`config.mk`:
```
export PLATFORM = asap7
export DESIGN_NAME = log2_wrapper
export DESIGN_NICKNAME = d
export VERILOG_FILES = /design/src/rtl/log2_wrapper.sv
export SDC_FILE = /design/constraint.sdc
export NUM_CORES = 1
export LEC_CHECK = 0
export BUFFER_PORTS_ARGS = -buffer_cell BUFx4_ASAP7_75t_R
export CORE_ASPECT_RATIO = 0.8
export CORE_MARGIN = 0.75
export CORE_UTILIZATION = 66
export CORNER = TC
export DETAILED_ROUTE_END_ITERATION = 6
export PLACE_DENSITY_LB_ADDON = 0.1
export SYNTH_ARGS = -nofsm -noshare
export SYNTH_HDL_FRONTEND = slang
export SYNTH_SLANG_ARGS = --single-unit
```
`constraint.sdc`:
```
# times in ps, capacitances in fF
create_clock -name clock -period 1100 [get_ports clock]
set_input_delay 165 -clock clock [delete_from_list [all_inputs] [get_ports clock]]
set_output_delay 165 -clock clock [all_outputs]
set_load 3 [all_outputs]
```
`src/rtl/log2_wrapper.sv`:
```
// rtl/log2_wrapper.sv - streaming 8-bit log2 encoder with credit-tracked output FIFO
// Optional LOG2_WRAPPER_STATS_EN adds saturating accept/stall counters.
module log2_wrapper #(
  parameter int FIFO_DEPTH = 4,
  parameter int LATENCY    = 2
) (
  input  logic        clock,
  input  logic        reset,
  input  logic [7:0]  bin_in,
  input  logic        ivalid,
  output logic        oready,
  output logic [7:0]  bin_out,
  output logic        bin_zero,
  output logic        ovalid,
  input  logic        iready
`ifdef LOG2_WRAPPER_STATS_EN
  ,
  output logic [31:0] stat_accepted,
  output logic [31:0] stat_stalled
`endif
);

  localparam int PTR_W = $clog2(FIFO_DEPTH);
  localparam int CNT_W = PTR_W + 1;
  localparam int CRD_W = $clog2(FIFO_DEPTH + LATENCY + 1);

  logic             accept;
  logic             push;
  logic             pop;
  logic [2:0]       lead;
  logic [7:0]       norm;

  logic             s1_v_q;
  logic [2:0]       s1_lead_q;
  logic [7:0]       s1_norm_q;
  logic             s2_v_q;
  logic [8:0]       s2_data_q;

  logic [8:0]       mem_q [FIFO_DEPTH];
  logic [PTR_W-1:0] rd_ptr_q, rd_ptr_d;
  logic [PTR_W-1:0] wr_ptr_q, wr_ptr_d;
  logic [CNT_W-1:0] count_q, count_d;
  logic [8:0]       head_q, head_d;
  logic             ovalid_q, ovalid_d;
  logic [CRD_W-1:0] credits;

  assign accept  = ivalid & oready;
  assign push    = s2_v_q;
  assign pop     = ovalid_q & iready;
  assign credits = CRD_W'(s1_v_q) + CRD_W'(s2_v_q) + CRD_W'(count_q);
  assign oready  = (credits < CRD_W'(FIFO_DEPTH));

  // Normalise so the leading one lands on bit 7; zero input stays all-zero.
  always_comb begin
    lead = 3'd0;
    for (int i = 0; i < 8; i++) begin
      if (bin_in[i]) lead = 3'(i);
    end
    norm = bin_in << (3'd7 - lead);
  end

  always_ff @(posedge clock or posedge reset) begin
    if (reset) begin
      s1_v_q    <= 1'b0;
      s1_lead_q <= 3'd0;
      s1_norm_q <= 8'd0;
      s2_v_q    <= 1'b0;
      s2_data_q <= 9'd0;
    end else begin
      s1_v_q <= accept;
      if (accept) begin
        s1_lead_q <= lead;
        s1_norm_q <= norm;
      end
      s2_v_q <= s1_v_q;
      if (s1_v_q) s2_data_q <= {~s1_norm_q[7], s1_lead_q, s1_norm_q[6:2]};
    end
  end

  always_ff @(posedge clock) begin
    if (push) mem_q[wr_ptr_q] <= s2_data_q;
  end

  // Head register holds the last popped entry while the FIFO is empty.
  always_comb begin
    rd_ptr_d = pop  ? rd_ptr_q + 1'b1 : rd_ptr_q;
    wr_ptr_d = push ? wr_ptr_q + 1'b1 : wr_ptr_q;
    count_d  = count_q + CNT_W'(push) - CNT_W'(pop);
    ovalid_d = (count_d != '0);
    head_d   = head_q;
    if (ovalid_d) begin
      if (push && (rd_ptr_d == wr_ptr_q)) head_d = s2_data_q;
      else                                head_d = mem_q[rd_ptr_d];
    end
  end

  always_ff @(posedge clock or posedge reset) begin
    if (reset) begin
      rd_ptr_q <= '0;
      wr_ptr_q <= '0;
      count_q  <= '0;
      head_q   <= 9'd0;
      ovalid_q <= 1'b0;
    end else begin
      rd_ptr_q <= rd_ptr_d;
      wr_ptr_q <= wr_ptr_d;
      count_q  <= count_d;
      head_q   <= head_d;
      ovalid_q <= ovalid_d;
    end
  end

  assign ovalid   = ovalid_q;
  assign bin_out  = head_q[7:0];
  assign bin_zero = head_q[8];

  a_no_overflow : assert property (@(posedge clock) disable iff (reset)
    !(push && (count_q == CNT_W'(FIFO_DEPTH)) && !pop));

`ifdef LOG2_WRAPPER_STATS_EN
  logic [31:0] acc_q, acc_d;
  logic [31:0] stall_q, stall_d;

  always_comb begin
    acc_d   = acc_q;
    stall_d = stall_q;
    if (accept && (acc_q != 32'hFFFF_FFFF)) acc_d = acc_q + 32'd1;
    if (ivalid && !oready && (stall_q != 32'hFFFF_FFFF)) stall_d = stall_q + 32'd1;
  end

  always_ff @(posedge clock or posedge reset) begin
    if (reset) begin
      acc_q   <= 32'd0;
      stall_q <= 32'd0;
    end else begin
      acc_q   <= acc_d;
      stall_q <= stall_d;
    end
  end

  assign stat_accepted = acc_q;
  assign stat_stalled  = stall_q;
`endif

endmodule

```
==> results.toml, run 1 <==
[run_status]
status = "finished, final reports clean"

[layout]
mostFrequentLayoutCells = "INVx1, OA21x2, NAND2x1"
drive_gt1_frac = 0.287
diodes = 0
fillers = 452
post-route-cell-area_um2 = 65.2
utilization = 0.736
nNetsFinal = 517
final_common_cell = "INVx1"
layout-area-overhead-vs-synth_pct = 9.69

[routing]
finalWirelength_um = 1130
vias = 4065
m2Wirelength_um = 455
drcViolationCount = 0
highest_layer = "M5"
drt_iter0_drc = 103
first_pass_iters = 3
wl_per_cell_um = 1.98
via_per_inst = 7.12
wl_m4_um = 102
drtAntennaViolNets = 0
wl_m3_um = 556

[grt]
grt_pass1_vias = 3664
grt_use_total = 0.119
grt_start_max_net_pins = 38
globalRouteOverflowTotal = 0
grt_pass1_wl_um = 1810

[worst_setup_path]
path_cells = "BUFx4, INVx1, OA21x2, OR3x1, INVx1, FAx1, XOR2x2, XNOR2x2, NAND2x1, AOI21x1, INVx1, OAI21x1, OAI22x1"
cp_max_fo = 20
cp_slowest_cell = "AOI21x1"
crit_arrival_ps = 602
cp.required_ps = 1143
reg2reg_from = "ovalid"
critPathMaxStageDelay_ps = 55
timing.critical_path.buf_inv = 4
worstSetupPathType = "in2reg"
start_kind = "primary input"
critPathCaptureType = "flip-flop"
path_common_cell = "INVx1"
startpoint = "iready"
critical-path-top-delay-family = "compound AO/OA/AOI/OAI gates"

[placement]
numPortBuffers = 22
dp_hpwl_um = 810
place_area_um2 = 63.4
finalWeightedCongestion = 0.579

[clock_tree]
root_buffer = "BUFx2"
post-cts-setup-buffer-count = 0
cts.sinks = 73
htreeDepth = 3
clock_latency_ps = 67
cts_tree = "built"
numCtsBuffers = 9
clkTransAtPathRegs_ps = 40
hold_buffers = 0
cts-resized-gates = 0
cts_buffer_depth = 2

[timing]
hold_viol_final = 0
relSlewSlack = 0.410
rsz0062_at_grt = "no"
slew_violations = 0
worstMarginPinSlew_ps = 189
finClkSkew_ps = 6.94
fin_crit_sh = 0.508
clock.fmax_mhz = 1790
setup_tns_ps = 0
holdWs_ps = 56.2
setup_viol = 0
min_period_ps = 559

[synthesis]
yosys-top-cells-area = "DFFASRHQNx1, DFFHQNx1, OA21x2"
syn_avg_cell_area_um2 = 0.130
yosysTopAreaCell = "DFFASRHQNx1"
synth_cell_types = 36
postSynthCellCount = 456
netlist_area_um2 = 59.4
yosys_warnings = 1
synthFlopType = "DFFASRHQNx1"
ys_ff_latch = 73
async_flop_share = 0.507
synth_top_area_share = 0.236
ys_seq_area_frac = 0.413

[power_and_ir_drop]
p_leak_uw = 0.0476
p_per_area_mw_per_mm2 = 7210
ir_drop_mv = 4.09

[min_path]
hp-start = "s1_norm_q[4]"
hold_path_class = "reg2reg"

[floorplanning]
std_cell_rows = 31
die_x_um = 12.1
coreArea_um2 = 88.6
die_h_um = 9.99
start_util = 0.671
dieArea_um2 = 121
io_pins = 23

[job]
max-cap-violations = 0
==> where the power goes <==
group,switching (uW),total (uW),internal (uW)
Sequential,46.3,188,141
Clock,29.7,54.2,24.5
Combinational,109,229,119
==> flip-flops by register name, summed over array words and instances (netlist names) <==
register / cells
rd_ptr_q: 2
s2_data_q: 9
wr_ptr_q: 2
count_q: 3
s1_v_q: 1
s1_norm_q: 6
head_q: 9
s1_lead_q: 3
ovalid: 1
mem_q: 36
push: 1
==> path summary, 6_finish.rpt <==
kind | end | slack, ps | cells after the start
hold / removal | s1_norm_q[4] | 56 | 1
min in group asynchronous | head_q[5] | 135 | 3
hold reg to reg | s1_norm_q[4] | 56 | 1
setup reg to reg | head_q[8] | 569 | 12
max in group asynchronous | rd_ptr_q[1] | 924 | 3
setup / recovery | head_q[8] | 541 | 13
==> per-stage QoR <==
stage                     cells  setup slack, ps  total power (uW)
final                       571              541               470
after global routing        571              531               486
after CTS                   571              545               470
after detailed placement    555              477               418
after global placement      555              486               414
after floorplan             492              586               385
==> per-layer routing <==
layer	up-vias	track usage
M6	0	0
M5	0	0.0238
M7	-	0
M3	238	0.231
M2	2235	0.299
M4	28	0.0285
M1	1564	-
==> cell usage after synthesis (all sizes together) (5+ instances only) <==
master	number
BUF	22
AND4	9
DFFHQN	36
AO21	25
OR3	6
OA211	5
OAI21	6
OA21	72
INV	78
OA31	8
AOI211	9
XNOR2	6
AND3	8
NOR2	15
NAND2	70
DFFASRHQN	37
AND2	6
OR4	18
==> cell type report <==
class	count	area, um^2	share of cell area
tap	62	1.81	0.0277
tie	37	1.62	0.0248
timing repair buffer	23	2.33	0.0358
multi-input combinational	282	29.7	0.455
clock buffer	12	1.41	0.0217
sequential	73	24.5	0.376
inverter	78	3.48	0.0534
clock inverter	4	0.365	0.00559
==> kinds of logic after synthesis <==
group,synth area share
flops,0.413
xor+xnor,0.0216
compound gates,0.263
simple gates,0.209
buf+inv,0.0878
other cells,0.000736
fa+ha+maj,0.00564
No activity file was read; power rests on OpenSTA's default activity.
==> run 2: changes to the inputs <==
- ABC_AREA: unset -> 1
- CORE_UTILIZATION: 66 -> 61
- clock period: 1100 -> 558 ps (I/O delays scaled with it)
==> results.toml, run 2 <==
[run_status]
status = "finished, final reports clean"

[floorplanning]
die_x_um = 12.4
std_cell_rows = 32
start_util = 0.618
coreArea_um2 = 94.2
io_pins = 23
dieArea_um2 = 127
die_h_um = 10.2

[routing]
drcViolationCount = 0
drt_iter0_drc = 73
via_per_inst = 6.40
finalWirelength_um = 905
vias = 3519
wl_per_cell_um = 1.65
first_pass_iters = 3
drtAntennaViolNets = 0

[placement]
numPortBuffers = 22
dp_hpwl_um = 674
dp_cells = 534
finalWeightedCongestion = 0.558

[layout]
mostFrequentLayoutCells = "NOR2x1, NAND2x1, AOI21x1"
reg_top3 = "mem_q: 36 flops, head_q: 9 flops, s2_data_q: 9 flops"
largest_register_ffs = 36
final_common_cell = "NOR2x1"
drive_gt1_frac = 0.167
layout-area-overhead-vs-synth_pct = 10.3
instances_no_fill = 550
fillers = 511
largest_register = "mem_q"
nNetsFinal = 494
diodes = 0

[synthesis]
yosysTopAreaCell = "DFFASRHQNx1"
synth_most_common_cell = "NOR2x1"
synth_top_area_share = 0.241
ys_seq_area_frac = 0.421
syn_avg_cell_area_um2 = 0.136
yosys-top-cells-area = "DFFASRHQNx1, DFFHQNx1, NOR2x1"
synthFlopType = "DFFASRHQNx1"
postSynthCellCount = 427
netlist_area_um2 = 58.2
async_flop_share = 0.507
synth_cell_types = 26
synth_common_cells = "NOR2x1, NAND2x1, AOI21x1, AO21x1, INVx1"
ys_ff_latch = 73
yosys_warnings = 1

[timing]
clock.fmax_mhz = 2440
hold_viol_final = 0
setup_tns_ps = 0
slew_violations = 0
min_period_ps = 409
finClkSkew_ps = 4.04
rsz0062_at_grt = "no"
setup_viol = 0
fin_crit_sh = 0.733
worstMarginPinSlew_ps = 173
relSlewSlack = 0.460

[grt]
grt_start_max_net_pins = 38
m3_usage = 0.189
grt_use_total = 0.0965
grt_busiest_layer = "M2"
grtUsagem4 = 0.0288
use_m2 = 0.235
grt_pass1_wl_um = 1550
grt_pass1_vias = 3343
globalRouteOverflowTotal = 0

[power_and_ir_drop]
p_per_area_mw_per_mm2 = 14800
p_leak_uw = 0.0437
ir_drop_mv = 6.49
p_total_uw = 950

[clock_tree]
hold_buffers = 0
cts_tree = "built"
cts.sinks = 73
post-cts-setup-buffer-count = 0
root_buffer = "BUFx4"
cts_buffer_depth = 2
clkTransAtPathRegs_ps = 23
cts-resized-gates = 0
clock_latency_ps = 62
numCtsBuffers = 9
htreeDepth = 3

[job]
max-cap-violations = 0

[worst_setup_path]
cp.required_ps = 474
worstSetupPathType = "reg2out"
start_kind = "flip-flop"
critPathCaptureType = "output pin"
cp_max_fo = 20
crit_arrival_ps = 325

[min_path]
hold_path_class = "in2reg"
-- run 2: per-stage QoR --
stage                     area [um^2]  setup slack, ps  utilization  hold slack (ps)
final                            64.2              149        0.681             55.8
after detailed placement         62.3              124        0.662             59.7
after global routing             64.2              136        0.681             54.6
after global placement           62.3              132        0.662             57.7
after CTS                        64.2              148        0.681             55.1
after floorplan                  59.8              186            -             56.2
-- run 2: critical path: stages, from the launching register on --
cell         delay [ps]
DFFASRHQNx1         133
OAI21x1              32
NAND2x1              24
XOR2x2               38
BUFx4                33
-- run 2: area by class of cell --
type	instances	area (um^2)	share of cell area
flip-flops and latches	73	24.5	0.382
inverters	42	1.94	0.0302
multi-input cells	295	30.1	0.468
tie cells	37	1.62	0.0252
repair buffers	23	2.33	0.0363
well taps	64	1.87	0.0291
clock buffers	15	1.79	0.0279
clock inverters	1	0.0729	0.00114
-- run 2: path summary, 6_finish.rpt --
kind / start / endpoint / slack (ps) / depth (start not counted)
min in group asynchronous: reset / s1_lead_q[2] / 65 / 3
setup / recovery: s1_v_q / oready / 149 / 4
hold / removal: ivalid / s1_norm_q[3] / 56 / 3
hold reg to reg: s1_lead_q[2] / s1_lead_q[2] / 58 / 1
max in group asynchronous: reset / head_q[6] / 463 / 3
setup reg to reg: ovalid / head_q[8] / 153 / 10
-- run 2: routing by layer --
| layer | routed length (um) | vias up | share of wire |
|---|---|---|---|
| M2 | 382 | 1934 | 0.42 |
| M4 | 73 | 14 | 0.081 |
| M5 | 10 | 0 | 0.011 |
| M3 | 438 | 141 | 0.48 |
| M7 | 0 | - | 0 |
| M1 | - | 1430 | - |
| M6 | 0 | 0 | 0 |
-- run 2: cells by family (layout without fill, tap and decap cells) --
| kind of cell | count (synthesis) | count (layout) | synth area share |
|---|---|---|---|
| AO/OA/AOI/OAI | 125 | 125 | 0.228 |
| other | 1 | 37 | 0.000751 |
| XOR/XNOR | 11 | 11 | 0.0303 |
| AND/OR/NAND/NOR | 158 | 158 | 0.254 |
| adder cells (fa/ha/maj) | 1 | 1 | 0.00351 |
| flip-flops | 73 | 73 | 0.421 |
| buffers and inverters | 58 | 81 | 0.0616 |
-- run 2: report_power, final --
part           internal (uW)  leakage [uW]  total (uW)  switching [uW]
clock network           58.4       0.00231         110            51.4
logic                    211        0.0267         487             276
registers                281        0.0146         353            71.5
